**src/rtl/arf086b128e1r1w0cbbehsaa4acw_rd_pkg.sv**
```systemverilog
// Shared types and sizes for the 1R1W latch register file read port.
package arf086b128e1r1w0cbbehsaa4acw_rd_pkg;

  localparam int DWIDTH = 86;
  localparam int DEPTH  = 128;
  localparam int AWIDTH = $clog2(DEPTH);

  // One queued read response: out-of-range flag plus the merged read data.
  typedef struct packed {
    logic              err;
    logic [DWIDTH-1:0] data;
  } rd_rsp_t;

endpackage

```
**src/rtl/arf086b128e1r1w0cbbehsaa4acw_rd_fifo.sv**
```systemverilog
// Small flop-based response FIFO for the register file read port.
// No combinational pass-through: a push is visible at the head one cycle later.
// While empty the head output keeps the last popped entry so the data bus never goes X.
module arf086b128e1r1w0cbbehsaa4acw_rd_fifo
  import arf086b128e1r1w0cbbehsaa4acw_rd_pkg::*;
#(
  parameter int FDEPTH = 2
) (
  input  logic    clk,
  input  logic    rst,
  input  logic    push_i,
  input  rd_rsp_t push_data_i,
  input  logic    pop_i,
  output logic    vld_o,
  output logic    full_o,
  output rd_rsp_t head_o
);

  localparam int PW = (FDEPTH > 1) ? $clog2(FDEPTH) : 1;
  localparam int CW = $clog2(FDEPTH + 1);

  rd_rsp_t       mem_q [FDEPTH];
  logic [PW-1:0] wr_ptr_q, wr_ptr_d;
  logic [PW-1:0] rd_ptr_q, rd_ptr_d;
  logic [CW-1:0] count_q, count_d;
  rd_rsp_t       hold_q, hold_d;
  logic          push, pop;

  function automatic logic [PW-1:0] ptr_inc(input logic [PW-1:0] p);
    return (p == PW'(FDEPTH - 1)) ? '0 : p + PW'(1);
  endfunction

  // Next-state for pointers, occupancy and the idle hold value.
  always_comb begin
    vld_o    = (count_q != '0);
    full_o   = (count_q == CW'(FDEPTH));
    pop      = pop_i & vld_o;
    // A full FIFO only takes a new entry when the head leaves in the same cycle.
    push     = push_i & (~full_o | pop);
    wr_ptr_d = push ? ptr_inc(wr_ptr_q) : wr_ptr_q;
    rd_ptr_d = pop ? ptr_inc(rd_ptr_q) : rd_ptr_q;
    hold_d   = pop ? mem_q[rd_ptr_q] : hold_q;
    unique case ({push, pop})
      2'b10:   count_d = count_q + CW'(1);
      2'b01:   count_d = count_q - CW'(1);
      default: count_d = count_q;
    endcase
    head_o   = vld_o ? mem_q[rd_ptr_q] : hold_q;
  end

  // Storage, pointers and occupancy; reset clears everything so no stale entry survives.
  always_ff @(posedge clk) begin
    if (rst) begin
      for (int i = 0; i < FDEPTH; i++) mem_q[i] <= '0;
      wr_ptr_q <= '0;
      rd_ptr_q <= '0;
      count_q  <= '0;
      hold_q   <= '0;
    end else begin
      if (push) mem_q[wr_ptr_q] <= push_data_i;
      wr_ptr_q <= wr_ptr_d;
      rd_ptr_q <= rd_ptr_d;
      count_q  <= count_d;
      hold_q   <= hold_d;
    end
  end

endmodule

```
**src/rtl/arf086b128e1r1w0cbbehsaa4acw_rd_port.sv**
```systemverilog
// Read-side controller of the 1R1W latch register file.
// Accepts read requests, drives the array read mux, forwards a same-cycle write to the
// same address (the phase-B latch write lands after the read mux samples), and returns
// responses in order through a small FIFO with valid/ready back-pressure.
module arf086b128e1r1w0cbbehsaa4acw_rd_port
  import arf086b128e1r1w0cbbehsaa4acw_rd_pkg::*;
#(
  parameter int DEPTH     = arf086b128e1r1w0cbbehsaa4acw_rd_pkg::DEPTH,
  parameter int AWIDTH    = $clog2(DEPTH),
  parameter int FDEPTH    = 2,
  parameter bit BYPASS_EN = 1'b1
) (
  input  logic              clk,
  input  logic              rst,
  input  logic              rd_req,
  input  logic [AWIDTH-1:0] rd_addr,
  output logic              rd_rdy,
  output logic [AWIDTH-1:0] arr_rd_addr,
  output logic              arr_rd_en,
  input  logic [DWIDTH-1:0] arr_rd_data,
  input  logic              wr_en,
  input  logic [AWIDTH-1:0] wr_addr,
  input  logic [DWIDTH-1:0] wr_data,
  output logic              rsp_vld,
  output logic [DWIDTH-1:0] rsp_data,
  output logic              rsp_err,
  input  logic              rsp_rdy
);

  logic    addr_err, wr_hit, accept, pop;
  logic    fifo_vld, fifo_full;
  rd_rsp_t merged, head;

  // Handshake and merge of array data with a snooped same-cycle write.
  always_comb begin
    pop         = fifo_vld & rsp_rdy;
    // A pop in this cycle frees a slot, so a full FIFO can still accept.
    rd_rdy      = ~rst & (~fifo_full | pop);
    accept      = rd_req & rd_rdy;
    arr_rd_en   = accept;
    arr_rd_addr = rd_addr;
    addr_err    = (int'(rd_addr) >= DEPTH);
    // Out-of-range write addresses never forward.
    wr_hit      = BYPASS_EN && wr_en && (wr_addr == rd_addr) && (int'(wr_addr) < DEPTH);
    merged.err  = addr_err;
    merged.data = addr_err ? '0 : (wr_hit ? wr_data : arr_rd_data);
    rsp_vld     = fifo_vld;
    rsp_data    = head.data;
    rsp_err     = head.err;
  end

  arf086b128e1r1w0cbbehsaa4acw_rd_fifo #(
    .FDEPTH(FDEPTH)
  ) u_fifo (
    .clk        (clk),
    .rst        (rst),
    .push_i     (accept),
    .push_data_i(merged),
    .pop_i      (pop),
    .vld_o      (fifo_vld),
    .full_o     (fifo_full),
    .head_o     (head)
  );

  // An accepted request must always find room in the FIFO.
  a_no_overflow: assert property (@(posedge clk) disable iff (rst) accept |-> (~fifo_full | pop));

endmodule

```
**config.mk**
```make
export PLATFORM = asap7
export DESIGN_NAME = arf086b128e1r1w0cbbehsaa4acw_rd_port
export DESIGN_NICKNAME = d
export VERILOG_FILES = /design/src/rtl/arf086b128e1r1w0cbbehsaa4acw_rd_pkg.sv /design/src/rtl/arf086b128e1r1w0cbbehsaa4acw_rd_fifo.sv /design/src/rtl/arf086b128e1r1w0cbbehsaa4acw_rd_port.sv
export SDC_FILE = /design/constraint.sdc
export NUM_CORES = 1
export LEC_CHECK = 0
export ABC_AREA = 1
export ABC_CLOCK_PERIOD_IN_PS = 220
export BUFFER_PORTS_ARGS = -buffer_cell BUFx2_ASAP7_75t_R
export CAP_MARGIN = 20
export CORE_AREA = 1 1 21.8 22
export CORNER = BC
export DETAILED_ROUTE_END_ITERATION = 10
export DIE_AREA = 0 0 22.8 23
export GPL_TIMING_DRIVEN = 0
export PLACE_DENSITY = 0.85
export SYNTH_ARGS = -nofsm -noshare
export SYNTH_HDL_FRONTEND = slang
export SYNTH_SLANG_ARGS = --single-unit
```
**constraint.sdc**
```tcl
# times in ps, capacitances in fF
create_clock -name clk -period 220 [get_ports clk]
set_input_delay 22 -clock clk [delete_from_list [all_inputs] [get_ports clk]]
set_output_delay 22 -clock clk [all_outputs]
set_load 1 [all_outputs]
```
; ---- After elaboration in Yosys (flattened, before gate mapping)
; Memories as Yosys holds them, arrays and structs flattened. A register that Yosys moved wholly into a read port is not among the register bits.
; Index checks and enable logic that the tools add are counted.
[classes]
n_bitwise = 9
n_reduce_logical = 4
n_eq_ne = 4
addsub = 4
muxes = 15
[ops]
columns = cell, n
row1 = 86-bit 2-to-1 mux, 2
row2 = 87-bit 2-to-1 mux, 1
row3 = 86-bit OR reduction, 1
row4 = 1-bit 2-to-1 mux, 11
row5 = 7-bit == test, 1
row6 = 1-bit bitwise AND, 5
row7 = "2-bit == test, second input constant", 2
row8 = 2-bit case mux with 2 select lines, 1
row9 = 2-bit nonzero test, 2
row10 = "1-bit adder, second input constant", 2
row11 = "2-bit by 1-bit adder with 2-bit output, second input constant", 1
row12 = "2-bit by 1-bit == test with 1-bit output, second input constant", 1
row13 = 1-bit inverter, 2
row14 = 1-bit OR, 2
row15 = "2-bit by 1-bit subtractor with 2-bit output, second input constant", 1
row16 = 1-bit logical AND, 1
[word_totals]
wordCells = 42
register_bits = 91
n_memories = 1
ram_bits = 172
in_bits = 191
[mem_list]
columns = name, words, word_bits, rd, rd_clocked_by_memory_dff, write_ports, line_no
row1 = u_fifo.mem_q, 2, 86, 1, 1, 2, arf086b128e1r1w0cbbehsaa4acw_rd_fifo.sv:22  ; rd_rsp_t mem_q [FDEPTH];

; ---- Longest topological paths before layout
; Gate-level depths: netlist of the first run.
[depth]
depth_word = 11
mapped_depth = 10
depth_no_buf = 8

; ---- Hierarchy
; From an unflattened synthesis of the first run, not the netlist that was laid out.
[hier_totals]
cells_unflattened = 1703
hier_area_um2 = 213.364
[modules_own_cells]
columns = module, n_inst, cells_each, area_per_inst_um2
row1 = arf086b128e1r1w0cbbehsaa4acw_rd_fifo, 1, 1361, 174.756
row2 = arf086b128e1r1w0cbbehsaa4acw_rd_port, 1, 342, 38.608

; ---- Worst setup path before layout of the first run
; No wires, ideal clock.
[synth_path]
path_kind = reg-to-reg
start = register u_fifo.count_q[0]
end = memory u_fifo.mem_q[0][45] (netlist bit)
required_time_ps = 204.9
setup_time_ps = 15.1
arrival_time_ps = 185.4
stages_incl_launch_ff = 11
slack_ps = 19.5
path_cell_list = DFFHQNx1 > INVx2 > NOR2x1 > AOI21x1 > NAND2x2 > INVx4 > NAND2x2 > BUFx12f > BUFx12f > BUFx12f > OAI21x1
[synth_lines]
columns = element, line_no
row1 = from (decl), arf086b128e1r1w0cbbehsaa4acw_rd_fifo.sv:25  ; logic [CW-1:0] count_q, count_d;
row2 = from (signal assigned), arf086b128e1r1w0cbbehsaa4acw_rd_fifo.sv:63  ; count_q <= count_d;
row3 = to (decl), arf086b128e1r1w0cbbehsaa4acw_rd_fifo.sv:22

==> results.md, run 1 <==
Floorplanning:
- The die outline area is 524 um2.
- The chip width is 22.8 um.
- The starting density of the core is 0.586.
- The number of I/O pins is 288.
- The height of the chip is 23 um.
- The cell row count is 77.
- The core area is 431 um2.

Timing:
- The number of endpoints with negative hold slack in the final report is 0.
- The final total negative setup slack is -3924 ps.
- The worst-case setup margin in the final layout is -33.1 ps.
- Static timing analysis puts the maximum clock frequency at 3950 MHz.
- Setup violations remaining at the end of the flow were counted as 310.
- The number of max-slew violations in the final report is 0.
- The smallest clock period supported by the final layout is computed as 253 ps.
- At the pin with the least slew margin, the transition time is 74.7 ps.
- The fraction of the cycle the final worst path needs is 1.15.
- Setup repair after global routing could not meet its margin everywhere.
- The relative slew slack is 0.767.
- The setup clock skew after layout is 6.51 ps.

Clock network:
- The number of clock buffers added by TritonCTS is 30.
- CTS placed an instance of BUFx4_ASAP7_75t_R at the clock tree root.
- Clock-pin slew was measured on the worst setup and hold paths at 13 ps.
- The clock insertion delay at the later pin of the skew report is 78 ps.
- For this design, the sink count on the clock tree is 263.
- TritonCTS built the clock tree.
- The maximum number of buffers from clock root to sink is 3.
- In this run the number of H-tree levels came out at 1.

Hold path:
- In this run the worst hold path is classified as input pin to register.

Run status:
- The final reports fail on setup timing.
- The run finished, with violations left.

Route:
- The number of design rule violations left after detail routing is 0.
- The post-detailed-route via-to-cell ratio is 6.89.
- The via count of the routed design is 20,400.
- The aggregate routed wire length is 6.43 mm.
- The average routed wire per standard cell is 2.17 um.
- The post-route antenna net violation count is 0.
- The detailed-router iteration count before antenna repair is 4.
- The number of DRC markers after the initial detailed-route iteration is 316.

Logic synthesis:
- By area, the combinational part of the netlist is dominated by simple AND/OR/NAND/NOR gates.
- The post-synthesis sequential area ratio is 0.304.
- The count of yosys warnings during synthesis is 1.
- After synthesis, the mean cell area works out to 0.130 um2.
- Of the total synthesized cell area, the portion taken by full adders, half adders and majority gates is 0.
- For this run, asynchronously set or reset flops after synthesis account for 0.
- Counting distinct cell types in the post-synthesis netlist gives 28.
- The number of nets in the synthesized netlist is 2,140.
- Synthesis handed over a netlist of 1,949 instances.
- The xor and xnor fraction of the mapped netlist area is 0.00762.
- The dominant register cell in the synthesized netlist is DFFHQNx1_ASAP7_75t_R.
- Summing every instance area after synthesis gives 253 um2.
- Synthesis inferred 263 register bits.
- The post-synthesis compound-gate area fraction is 0.223.
- The fraction of the mapped netlist area in simple logic gates is 0.334.

Critical path:
- The kind of end point of the critical path is an output port.
- STA classifies the critical path startpoint as a register.
- The arrival time at the worst endpoint is 231 ps.
- Among all stages on the critical path, the largest delay is contributed by DFFHQNx1_ASAP7_75t_R.
- The signal on the critical path passes through BUFx6f -> BUFx12f -> BUFx6f -> AO21x1 -> AO21x1 -> BUFx2.
- The delay of the slowest cell on the worst path is 37 ps.
- The largest fanout on the critical path is 10.
- The data required time at the worst endpoint is 198 ps.
- The worst setup path category is register to output port.

Job:
- Max-cap violations in this run came to 0.

Power and ir drop:
- The clock power share is 0.276.
- The switching share of power is 0.320.
- The leakage power is 211 nW.
- For this design the total switching power over the nets is 0.00182 W.
- The design internal power is 0.00388 W.
- The combinational cell fraction of total power is 0.343.
- The power density over the cells is 17,400 mW/mm2.
- The relative contribution of sequential cells to total power is 0.381.
- The worst supply voltage drop on vdd is 6.88 mV.

Place:
- Summed over all nets, the half-perimeter wirelength after detailed placement is 4.13 mm.
- The final RePlAce weighted congestion is 0.570.
- Once placement finished, the instance area stood at 278 um2.
- In this run the tool buffered the top-level ports with 285 buffer cells.

Finish:
- Registers take 76.7 um2.
- For this run, the post-layout net count is 2,976.
- 0 antenna diodes ended up in the layout.
- The number of fill cells is 1,798.
- In the final layout, the share of cells above drive strength 1 is 0.436.
- With fillers left out, the area of the finished cells amounts to 327 um2.
- From synthesis to final layout, the design area changed by 29.5%.
- The area taken by multi-input logic gates is 143 um2.

Global route:
- The via count of the first global-routing pass is 19,800.
- In the global route stage, overall resource usage came out at 0.144.
- The first global-routing pass estimated 9.99 mm of wire.
- Entering global routing, the biggest net connects 15 pins.
- After global routing the overflow that remains totals 0.
[metrics by stage]
stage               hold WS (ps)   util  worst slack, ps  power [W]  std cells
floorplan                   32.5      -             19.5    0.00347       1949
global placement            38.0  0.645            -15.4    0.00383       2388
detailed placement          38.0  0.645            -19.2    0.00384       2388
CTS                        -20.9  0.754            -33.1    0.00566       2942
global route                1.06  0.759            -44.5    0.00584       2963
finish                      4.31  0.759            -33.1    0.00570       2963
[sequential cells by signal, indices dropped and copies added, names as in the netlist, named ones only]
register	count
u_fifo.rd_ptr_q	1
u_fifo.count_q	2
u_fifo.hold_q	86
u_fifo.wr_ptr_q	1
u_fifo.mem_q	172
[area by class of cell]
class,count,area share
Multi-Input combinational cell,1166,0.438
Tie cell,1,0.000134
Inverter,351,0.0471
Clock buffer,54,0.0244
Sequential cell,263,0.234
Clock inverter,2,0.000446
Buffer,168,0.0614
Timing Repair Buffer,804,0.181
Tap cell,154,0.0137
[synthesized netlist by cell type (3+ instances only)]
library cell | n | share of area
INVx1_ASAP7_75t_R | 349 | 0.060
DFFHQNx1_ASAP7_75t_R | 263 | 0.30
OAI21x1_ASAP7_75t_R | 260 | 0.12
NAND2x1_ASAP7_75t_R | 182 | 0.063
NOR2x1_ASAP7_75t_R | 180 | 0.062
NAND3x1_ASAP7_75t_R | 179 | 0.11
AO21x1_ASAP7_75t_R | 172 | 0.060
BUFx2_ASAP7_75t_R | 113 | 0.033
OA211x2_ASAP7_75t_R | 86 | 0.040
NAND3x2_ASAP7_75t_R | 80 | 0.092
BUFx12f_ASAP7_75t_R | 20 | 0.021
BUFx6f_ASAP7_75t_R | 13 | 0.0075
BUFx3_ASAP7_75t_R | 9 | 0.0031
BUFx4f_ASAP7_75t_R | 8 | 0.0037
XNOR2x2_ASAP7_75t_R | 7 | 0.0044
AOI21x1_ASAP7_75t_R | 5 | 0.0023
XOR2x2_ASAP7_75t_R | 5 | 0.0032
BUFx5_ASAP7_75t_R | 4 | 0.0018
NAND2x2_ASAP7_75t_R | 3 | 0.0017
[what timing repair did]
item / CTS / global route
hold endpoints to repair: 177 / 14
gates resized for setup: 100 / 19
pin swaps: 2 / 4
hold buffers: 492 / 17
gates cloned: 2 / 0
setup buffers: 4 / 5
endpoints found under the setup margin: 88 / 317
[cells by family (layout without fill, tap and decap cells)]
family,count (synthesis),after routing
AND/OR/NAND/NOR,628,628
XOR/XNOR,12,12
flip-flops,263,263
other,1,1
buffers and inverters,519,1379
AO/OA/AOI/OAI,526,526
[worst max-delay path: cells and delay by family (launching register included)]
kind | cells | cell delay (ps)
buffers and inverters | 4 | 73
AOI/OAI and AO/OA | 2 | 36
DFF | 1 | 37
[path summary, 6_finish.rpt]
kind	from	end	slack (ps)	depth (start not counted)
worst max-delay path	register	rsp_data[80]	-33	6
worst min-delay path	wr_data[48]	u_fifo.mem_q[0][48]$_SDFFCE_PN0P_	4	7
worst max register to register	u_fifo.count_q[0]$_SDFFE_PP0P_	u_fifo.mem_q[0][75]$_SDFFCE_PN0P_	-18	12
worst min register to register	u_fifo.rd_ptr_q$_SDFFE_PP0P_	register	49	1
[power by group through the flow]
stage               logic (W)  clock network (W)  registers [W]
floorplan             0.00125                  0        0.00222
global placement      0.00160                  0        0.00222
detailed placement    0.00162                  0        0.00222
CTS                   0.00191            0.00157        0.00217
global route          0.00203            0.00163        0.00218
finish                0.00196            0.00157        0.00217
[placed cells by master, fill, tap and decap left out, types with 7 or more instances in the layout]
cell type             instances
BUFx3_ASAP7_75t_R            45
INVx1_ASAP7_75t_R           349
NOR2x1_ASAP7_75t_R          175
BUFx2_ASAP7_75t_R           864
DFFHQNx1_ASAP7_75t_R        261
NAND3x1_ASAP7_75t_R         179
BUFx4f_ASAP7_75t_R           22
BUFx6f_ASAP7_75t_R           31
AO21x1_ASAP7_75t_R          172
NAND2x1_ASAP7_75t_R         181
BUFx12f_ASAP7_75t_R          24
OA211x2_ASAP7_75t_R          86
NAND3x2_ASAP7_75t_R          80
XNOR2x2_ASAP7_75t_R           7
OAI21x1_ASAP7_75t_R         260
BUFx8_ASAP7_75t_R            28
[metal layers]
layer / vias to the layer above / routed length [um] / GRT usage
M7: - / 0 / 0
M6: 0 / 2 / 0
M5: 2 / 239 / 0.0326
M4: 246 / 745 / 0.0364
M3: 1398 / 3310 / 0.317
M2: 10900 / 2140 / 0.312
M1: 7820 / - / -
Power figures use the tool's default switching activity.
==> run 2: changes to the inputs <==
Settings changed: ABC_AREA 1 to default, CORE_AREA 1 1 21.8 22 to 1 1 20.1 20.3, DIE_AREA 0 0 22.8 23 to 0 0 21.1 21.3, HOLD_SLACK_MARGIN from default to 10.0, PLACE_DENSITY 0.85 to 0.84.
==> run 2 against run 1 <==
  * The run still ends with setup timing unresolved
  * Area after synthesis is 19% lower
  * Cell count is 11% lower
  * Global-route usage is 1.2 points higher
  * Largest cell class unchanged
==> results.md, run 2 <==
Finish:
- The cell area after layout is 283 um2 (-13%).
- The number of diodes added for antenna fixing came to 0 (unchanged).
- The library cell used most frequently in the layout, excluding fill and tap cells, is BUFx2_ASAP7_75t_R.
- The layout cell share with drive strength beyond 1 came to 0.574 (+0.138).
- The area taken by multi-input logic gates came to 109 um2 (-24%).
- The footprint of the flip-flops and latches is 76.7 um2 (about the same).
- The area growth from synthesis to layout is 38.3%.
- The number of nets in the final layout is 2,657 (-11%).
- In the final layout, the registers with the most flip-flops are u_fifo.mem_q x172, u_fifo.hold_q x86, u_fifo.count_q x2.
- Leaving out fill and tap cells, the most frequent cells in the layout are 870 x BUFx2_ASAP7_75t_R, 262 x DFFHQNx1_ASAP7_75t_R, 259 x OA21x2_ASAP7_75t_R, 177 x AO21x1_ASAP7_75t_R, 174 x NAND2x1_ASAP7_75t_R.
- Counting flops per register, the top entry is u_fifo.mem_q.
- The flip-flop count of the largest register after layout is 172 (unchanged).
- The number of fill cells is 1,539 (-14%).

Timing:
- The relative slew slack is 0.810 (+0.0435).
- The peak clock frequency supported by timing was 3960 MHz (+0.16%).
- The setup clock skew after layout is 5.70 ps (-0.807 ps).
- Setup repair after global routing could not meet its margin everywhere.
- The number of max-slew violations in the final report is 0 (unchanged).
- The number of endpoints with negative hold slack in the final report is 0 (unchanged).
- The post-route minimum period is 253 ps (-0.403 ps).
- The worst-case setup margin in the final layout came to -32.7 ps (+0.403 ps).
- The number of failing setup endpoints in the final timing report is 89 (-71%).
- The worst-margin pin slew was 60.8 ps (-13.9 ps).
- The fraction of the cycle the final worst path needs is 1.15 (-0.00183).

Global route:
- The first-pass GRT wire length is 9.25 mm (-7.4%).
- The combined global-route utilization of all metal layers is 0.156 (+0.0119).
- The via count of the first global-routing pass was 18,300 (-7.5%).
- The pin count of the biggest net entering global routing is 19 (+4).
- The global-route congestion overflow total is 0 (unchanged).

Logic synthesis:
- The post-synthesis sequential area ratio was 0.375 (+0.0713).
- The number of register bits inferred by synthesis is 263 (unchanged).
- The post-synthesis instance area is 205 um2 (-19%).
- The count of yosys warnings during synthesis was 1 (unchanged).
- The average footprint of a synthesized cell came to 0.126 um2 (-2.8%).
- The net count after synthesis is 1,815 (-15%).
- After synthesis, the most frequently instantiated cells are 263 x DFFHQNx1_ASAP7_75t_R, 259 x OA21x2_ASAP7_75t_R, 182 x BUFx2_ASAP7_75t_R.
- The dominant register cell in the synthesized netlist is DFFHQNx1_ASAP7_75t_R.
- The area share of the largest cell type after synthesis is 0.375 (+0.0713).
- The most area-hungry cell type in the Yosys netlist is DFFHQNx1_ASAP7_75t_R.
- The share of synthesized flip-flops with an asynchronous set or reset is 0 (unchanged).
- The cell count after synthesis was 1,624 (-17%).
- After synthesis, the cell types taking the most area are DFFHQNx1_ASAP7_75t_R 37%, OA21x2_ASAP7_75t_R 13%, AO21x1_ASAP7_75t_R 7.6%.
- In the post-synthesis netlist, the cell with the most instances is DFFHQNx1_ASAP7_75t_R.
- The number of distinct library cells after synthesis came to 26 (-7.1%).

Power and ir drop:
- The design internal power is 0.00380 W (-2.1%).
- The worst supply voltage drop on vdd is 7.91 mV (+15%).
- The net switching power figure is 0.00149 W (-18%).
- The leakage power was 182 nW (-14%).
- The clock power share is 0.290 (+0.014).
- The relative contribution of sequential cells to total power is 0.403 (+0.022).
- The power density over the cells came to 18,700 mW/mm2 (+7.3%).
- The combinational cell fraction of total power was 0.307 (-0.036).
- The switching share of power is 0.282 (-0.0373).

Critical path:
- The cell at the slowest stage of the critical path is DFFHQNx1_ASAP7_75t_R.
- The critical path launch point type is a register.
- The most numerous cell type found on the critical path is BUFx12f_ASAP7_75t_R.
- The register-to-register setup slack is 0.6 ps (+18 ps).
- The delay of the slowest cell on the worst path is 42 ps (+5 ps).
- STA classifies the critical path endpoint as an output port.
- The largest fanout on the critical path is 6 (-4).
- The critical path is of the register to output port type.
- The data required time at the worst endpoint is 198 ps (about the same).
- The signal on the critical path passes through BUFx6f -> BUFx12f -> BUFx12f -> OA21x2 -> AO21x1 -> BUFx3.
- The arrival time at the worst endpoint came to 231 ps (about the same).

Route:
- The routed length on M4 is 848 um (+14%).
- The average routed wire per standard cell is 2.43 um (+12%).
- The length of routed M3 wiring was 3.31 mm (-0.12%).
- The post-route antenna net violation count is 0 (unchanged).
- The via count of the routed design is 20,100 (-1.6%).
- The post-detailed-route via-to-cell ratio is 7.65 (+11%).
- The number of DRC markers after the initial detailed-route iteration is 442 (+40%).
- The total routed wire length on the M2 layer is 1.93 mm (-9.6%).
- The detailed-router iteration count before antenna repair is 4 (unchanged).
- The aggregate routed wire length is 6.38 mm (-0.78%).
- The number of design rule violations left after detail routing is 0 (unchanged).

Place:
- The sum of net half-perimeters after detailed placement is 3.78 mm (-8.5%).
- The port buffer count came to 284 (-0.35%).
- The placed standard-cell area is 229 um2 (-17%).
- The final RePlAce weighted congestion is 0.571 (+0.11%).
- The setup slack at placement is -13.5 ps (+5.75 ps).

Floorplanning:
- The cell row count is 71 (-7.8%).
- The starting density of the core is 0.560 (-0.0261).
- The number of I/O pins is 288 (unchanged).
- The die outline area is 449 um2 (-14%).
- The core area came to 365 um2 (-15%).
- The chip width is 21.1 um (-7.5%).
- The height of the chip is 21.3 um (-7.4%).

Clock network:
- The clock slew at the register clock pins of the worst setup and hold paths came to 13 ps (about the same).
- The number of sinks driven by the clock tree is 263 (unchanged).
- The clock insertion delay at the later pin of the skew report came to 77 ps (about the same).
- The clock root buffer is BUFx4_ASAP7_75t_R.
- The maximum number of buffers from clock root to sink is 3 (unchanged).
- The total CTS buffers was 30 (unchanged).
- The total number of H-tree levels is 1 (unchanged).
- TritonCTS built the clock tree.

Hold path:
- The class of the most critical hold timing path is input pin to register.

Run status:
- The final reports fail on setup timing.
- The run finished, with violations left.

Job:
- The reported max-cap violation count is 0 (unchanged).
[run 2: cell types whose count changed in the layout (fill, tap and decap cells not counted), moves of 32 or more]
cell / before / now
AND5x1_ASAP7_75t_R: 0 / 86
AO32x1_ASAP7_75t_R: 0 / 86
NOR2x1_ASAP7_75t_R: 175 / 85
NAND3x1_ASAP7_75t_R: 179 / 1
OAI21x1_ASAP7_75t_R: 260 / 88
NAND3x2_ASAP7_75t_R: 80 / 1
BUFx3_ASAP7_75t_R: 45 / 77
OA21x2_ASAP7_75t_R: 2 / 259
INVx1_ASAP7_75t_R: 349 / 91
[run 2: final cells by class]
type | count | area share
Inverter | 93 | 0.0145
Sequential cell | 263 | 0.271
Buffer | 193 | 0.0679
Multi-Input combinational cell | 1072 | 0.386
Tap cell | 142 | 0.0146
Timing Repair Buffer | 812 | 0.218
Clock buffer | 50 | 0.0273
Tie cell | 1 | 0.000155
[run 2: what timing repair did]
item                       CTS  global route
pin swaps                    2             8
setup endpoints to repair  171           171
hold endpoints to repair   174           103
gates cloned                 9             4
setup buffers               12            13
hold buffers               426            67
gates resized for setup    146            83
[run 2: final timing paths]
check / start / endpoint / cells after the start
setup / recovery: register / rsp_data[84] / 6
hold / removal: arr_rd_data[75] / u_fifo.mem_q[0][75]$_SDFFCE_PN0P_ / 6
hold reg to reg: u_fifo.mem_q[0][85]$_SDFFCE_PN0P_ / u_fifo.mem_q[0][85]$_SDFFCE_PN0P_ / 2
setup reg to reg: u_fifo.count_q[0]$_SDFFE_PP0P_ / u_fifo.mem_q[1][56]$_SDFFCE_PN0P_ / 10
[run 2: worst max-delay path: cells and delay by family, from the launching register on]
kind                   cells  cell delay [ps]
AO/OA/AOI/OAI              2               35
buffers and inverters      4               69
flip-flops                 1               42
[run 2: power groups by stage]
stage | Combinational [W] | Clock, W | Sequential, W
after detailed placement | 0.00127 | 0 | 0.00218
after global placement | 0.00126 | 0 | 0.00218
final | 0.00162 | 0.00153 | 0.00213
after floorplan | 0.000975 | 0 | 0.00217
after global routing | 0.00168 | 0.00158 | 0.00214
after CTS | 0.00152 | 0.00152 | 0.00213
[run 2: metal layers]
metal / share of wire / global-route usage
M2: 0.30 / 0.326
M5: 0.047 / 0.0409
M7: 0 / 0
M3: 0.52 / 0.347
M6: 0 / 0
M4: 0.13 / 0.0408
[run 2: per-stage QoR]
step                       util  setup TNS [ps]  total power (W)  cells  hold slack [ps]
after global placement    0.628           -1070          0.00344   2050             47.2
after CTS                 0.751           -2431          0.00517   2546            -21.8
after global routing      0.775           -3454          0.00540   2626             9.13
after detailed placement  0.628           -1207          0.00345   2050             47.6
final                     0.775           -2549          0.00529   2626             12.6
after floorplan               -               0          0.00315   1624             42.0
[run 2: logic make-up (layout without fill, tap and decap cells)]
kind of cell,count (synthesis),in the layout,share of synthesized area
DFF,263,263,0.375
other,1,1,0.000214
buffers and inverters,289,1148,0.0923
AOI/OAI and AO/OA,698,698,0.355
xor gates and xnor gates,12,12,0.00941
and+or+nand+nor,361,362,0.169
==> run 3: changes to the inputs <==
Settings changed: CORE_AREA 1 1 20.1 20.3 to 1 1 20.3 20.5, DIE_AREA 0 0 21.1 21.3 to 0 0 21.3 21.5, PLACE_DENSITY 0.84 to 0.83, SYNTH_HIERARCHICAL from default to 1, SYNTH_MINIMUM_KEEP_SIZE from default to 0.
==> run 3 against run 2 <==
  * Core utilization is 0.53 points higher
  * Register-to-register slack worse by 51 ps
  * Via count is 3.4% lower
  * First-iteration DRC count is 25% lower
  * Largest cell class unchanged
  * Cell count is 3.1% higher
  * Combinational power is 34% lower
  * The flow still finishes with violations (setup timing)
  * Worst setup slack worse by 18 ps
  * Global-route usage is 0.42 points lower
==> results.md, run 3 <==
Run status:
- The flow ran to the end, but the final reports show violations.
- The final reports fail on setup timing.

Critical path:
- The register-to-register setup slack is -50 ps (-51 ps).
- The critical path launch point type is a register.
- The kind of end point of the critical path is a register.
- The number of cells on the worst reg-to-reg path was 13 (+3).
- Following the worst setup path forward leads to its endpoint at u_fifo/mem_q[1][27]$_SDFFCE_PN0P_.
- The arrival time at the worst endpoint is 337 ps (+107 ps).
- The critical path starts at u_fifo/count_q[1]$_SDFFE_PP0P_.
- The end of the worst register-to-register path is u_fifo/mem_q[1][27]$_SDFFCE_PN0P_.
- The largest fanout on the critical path is 10 (+4).
- In this run the critical register-to-register path is launched from u_fifo/count_q[1]$_SDFFE_PP0P_.
- The worst setup path category is register to register.
- The data required time at the worst endpoint was 287 ps (+89 ps).

Clock network:
- The number of sinks driven by the clock tree is 266 (+1.1%).
- TritonCTS built the clock tree.
- The clock insertion delay at the later pin of the skew report is 75 ps (-2 ps).
- The total number of H-tree levels was 1 (unchanged).
- The total CTS buffers was 30 (unchanged).
- The maximum number of buffers from clock root to sink came to 3 (unchanged).
- The clock root buffer is BUFx4_ASAP7_75t_R.
- The clock slew at the register clock pins of the worst setup and hold paths is 12 ps (about the same).

Route:
- The via count of the routed design is 19,400 (-3.4%).
- The post-detailed-route via-to-cell ratio was 7.17 (-6.3%).
- The number of DRC markers after the initial detailed-route iteration came to 332 (-25%).
- The average routed wire per standard cell is 2.31 um (-4.8%).
- The routed length on M4 is 704 um (-17%).
- The post-route antenna net violation count is 0 (unchanged).
- The number of design rule violations left after detail routing is 0 (unchanged).
- The length of routed M3 wiring is 3.26 mm (-1.4%).
- The total routed wire length on the M2 layer is 2.08 mm (+7.7%).
- The aggregate routed wire length is 6.26 mm (-1.9%).
- The detailed-router iteration count before antenna repair is 4 (unchanged).

Floorplanning:
- The number of I/O pins is 288 (unchanged).
- The die outline area is 458 um2 (+1.9%).
- The cell row count is 71 (unchanged).
- The chip width is 21.3 um (+0.95%).
- The height of the chip is 21.5 um (+0.94%).
- The starting density of the core is 0.565 (+0.00549).
- The core area is 369 um2 (+0.85%).

Place:
- The port buffer count came to 287 (+1.1%).
- The sum of net half-perimeters after detailed placement was 3.73 mm (-1.3%).
- The final RePlAce weighted congestion was 0.595 (+4.2%).
- The count of placed standard cells including taps is 2,125 (+3.7%).

Finish:
- The number of nets in the final layout is 2,738 (+3.0%).
- The flip-flop count of the largest register after layout was 174 (+1.2%).
- The commonest non-fill, non-tap cell in the layout is BUFx2_ASAP7_75t_R.
- The top cell types in the final layout, fill and taps aside, are 867 x BUFx2_ASAP7_75t_R, 264 x DFFHQNx1_ASAP7_75t_R, 262 x OA21x2_ASAP7_75t_R, 180 x INVx1_ASAP7_75t_R.
- In the final layout, the registers with the most flip-flops are u_fifo/mem_q x174, u_fifo/hold_q x87, u_fifo/count_q x2.
- The number of diodes added for antenna fixing is 0 (unchanged).
- Ranked by flip-flop count, first place goes to u_fifo/mem_q.
- The filler-free cell count of the finished design is 2,707 (+3.1%).
- From synthesis to final layout, the design area changed by 37.9%.
- The layout cell share with drive strength beyond 1 is 0.587 (+0.0131).

Global route:
- The combined global-route utilization of all metal layers came to 0.152 (-0.00423).
- The via count of the first global-routing pass was 18,100 (-0.99%).
- The first-pass GRT wire length is 9.14 mm (-1.2%).
- The global-route congestion overflow total was 0 (unchanged).
- The pin count of the biggest net entering global routing was 15 (-4).

Power and ir drop:
- The power density over the cells was 15,800 mW/mm2 (-15%).
- The relative contribution of sequential cells to total power is 0.438 (+0.035).
- The worst supply voltage drop on vdd is 6.26 mV (-21%).
- The combinational cell fraction of total power is 0.235 (-0.072).
- The switching share of power is 0.256 (-0.0261).
- The clock power share is 0.328 (+0.038).
- The leakage power is 195 nW (+7.2%).
- The net switching power figure is 0.00117 W (-22%).
- The design internal power is 0.00339 W (-11%).

Timing:
- The number of endpoints with negative hold slack in the final report came to 0 (unchanged).
- The final total negative setup slack came to -11,265 ps (-8715 ps).
- The fraction of the cycle the final worst path needs came to 1.23 (+0.0799).
- The number of failing setup endpoints in the final timing report was 340 (+280%).
- The post-route minimum period is 270 ps (+17.6 ps).
- The number of max-slew violations in the final report is 0 (unchanged).
- The worst-margin pin slew is 51.7 ps (-9.02 ps).
- The worst-case setup margin in the final layout is -50.3 ps (-17.6 ps).
- Setup repair after global routing could not meet its margin everywhere.
- The setup clock skew after layout came to 5.89 ps (+0.186 ps).
- The peak clock frequency supported by timing is 3700 MHz (-6.5%).
- The relative slew slack was 0.838 (+0.0282).

Logic synthesis:
- The most area-hungry cell type in the Yosys netlist is DFFHQNx1_ASAP7_75t_R.
- The count of yosys warnings during synthesis was 33 (+32).
- The number of register bits inferred by synthesis is 266 (+1.1%).
- The post-synthesis instance area came to 208 um2 (+1.8%).
- The average footprint of a synthesized cell is 0.123 um2 (-2.4%).
- The cell count after synthesis is 1,695 (+4.4%).
- The area share of the largest cell type after synthesis is 0.372 (-0.00257).
- The dominant register cell in the synthesized netlist is DFFHQNx1_ASAP7_75t_R.
- In the synthesized netlist, the cells that appear most often are 266 x DFFHQNx1_ASAP7_75t_R, 262 x OA21x2_ASAP7_75t_R, 180 x INVx1_ASAP7_75t_R.
- The number of distinct library cells after synthesis was 31 (+19%).
- After synthesis, the cell types taking the most area are DFFHQNx1_ASAP7_75t_R 37%, OA21x2_ASAP7_75t_R 13%, NAND2x1_ASAP7_75t_R 7.4%.
- The post-synthesis sequential area ratio is 0.372 (-0.00257).
- The share of synthesized flip-flops with an asynchronous set or reset was 0 (unchanged).
- The most numerous cell in the Yosys netlist is DFFHQNx1_ASAP7_75t_R.

Hold path:
- The class of the most critical hold timing path is input pin to register.

Job:
- The reported max-cap violation count was 0 (unchanged).
## run 3: changes by cell type in the layout (fill, tap and decap cells not counted), sizes merged, moves of 6 or more
cell   previous run  this run
INV              93       183
NOR2             86       175
OAI21            88         0
AO22              0        87
OR4               3        90
AND5             86         0
AO32             86         0
BUF            1055      1038
XNOR2             6         0
## run 3: repair_timing
action	4_1_cts	5_1_grt
hold buffers	441	55
resized for setup	101	86
endpoints found under the hold margin	174	26
endpoints found under the setup margin	349	348
gates cloned	7	8
pin swaps	17	7
setup buffers	19	5
## run 3: per-stage QoR
step / hold slack (ps) / utilization / setup slack [ps] / area (um2) / power [W]
floorplan: 39.3 / - / -57.3 / 209 / 0.00262
global placement: 47.5 / 0.635 / -92.5 / 234 / 0.00280
detailed placement: 47.4 / 0.635 / -93.4 / 234 / 0.00281
CTS: -7.59 / 0.759 / -48.2 / 280 / 0.00446
global route: 9.49 / 0.780 / -55.5 / 287 / 0.00464
finish: 12.2 / 0.780 / -50.3 / 287 / 0.00455
## run 3: critical path, stage by stage, from the launching register on
cell                  delay [ps]
DFFHQNx2_ASAP7_75t_R          46
BUFx3_ASAP7_75t_R             20
INVx3_ASAP7_75t_R              8
AND2x2_ASAP7_75t_R            15
INVx1_ASAP7_75t_R              5
OA21x2_ASAP7_75t_R            21
AND2x4_ASAP7_75t_R            20
INVx4_ASAP7_75t_R              7
AO31x2_ASAP7_75t_R            27
BUFx6f_ASAP7_75t_R            16
NOR3x2_ASAP7_75t_R            10
BUFx6f_ASAP7_75t_R            21
BUFx12f_ASAP7_75t_R           18
OA21x2_ASAP7_75t_R            17
## run 3: cells by family (layout without fill, tap and decap cells)
family | count (synthesis) | in the layout | synth area share
AO/OA/AOI/OAI | 614 | 614 | 0.313
XOR/XNOR | 9 | 9 | 0.00693
buffers and inverters | 352 | 1221 | 0.109
flip-flops | 266 | 266 | 0.372
other | 1 | 2 | 0.000210
AND/OR/NAND/NOR | 453 | 453 | 0.199
## run 3: power groups by stage
stage,combinational (W),clock (W),sequential (W)
6_report,0.00107,0.00149,0.00199
3_5_place_dp,0.000764,0,0.00205
2_1_floorplan,0.000575,0,0.00204
4_1_cts,0.000989,0.00148,0.00199
3_3_place_gp,0.000757,0,0.00205
5_1_grt,0.00110,0.00154,0.00199
## run 3: layout make-up
class / instances / area [um2]
plain buffers: 166 / 19.5
clock buffers: 50 / 7.45
fillers: 1579 / 81.1
inverters: 183 / 8.09
multi-input cells: 1076 / 109
flip-flops and latches: 266 / 77.6
well taps: 142 / 4.14
tie cells: 2 / 0.0875
repair buffers: 822 / 61.9
## run 3: how the worst min path moves through the flow
stage / start / to / slack (ps) / cells past startpoint
4_1_cts: arr_rd_data[83] / u_fifo/mem_q[0][83]$_SDFFCE_PN0P_ / -8 / 5
5_1_grt: arr_rd_data[6] / u_fifo/mem_q[0][6]$_SDFFCE_PN0P_ / 9 / 6
3_5_place_dp: u_fifo/mem_q[0][64]$_SDFFCE_PN0P_ / u_fifo/mem_q[0][64]$_SDFFCE_PN0P_ / 47 / 2
2_1_floorplan: wr_data[0] / u_fifo/mem_q[0][0]$_SDFFCE_PN0P_ / 39 / 2
3_3_place_gp: u_fifo/mem_q[0][59]$_SDFFCE_PN0P_ / u_fifo/mem_q[0][59]$_SDFFCE_PN0P_ / 47 / 2
6_report: arr_rd_data[6] / u_fifo/mem_q[0][6]$_SDFFCE_PN0P_ / 12 / 6
## run 3: metal layers
metal	share of wire	vias up	global-route usage
M1	-	7426	-
M2	0.33	10200	0.328
M3	0.52	1562	0.337
M4	0.11	228	0.0333
M5	0.035	0	0.0347
M6	0	0	0
M7	0	-	0
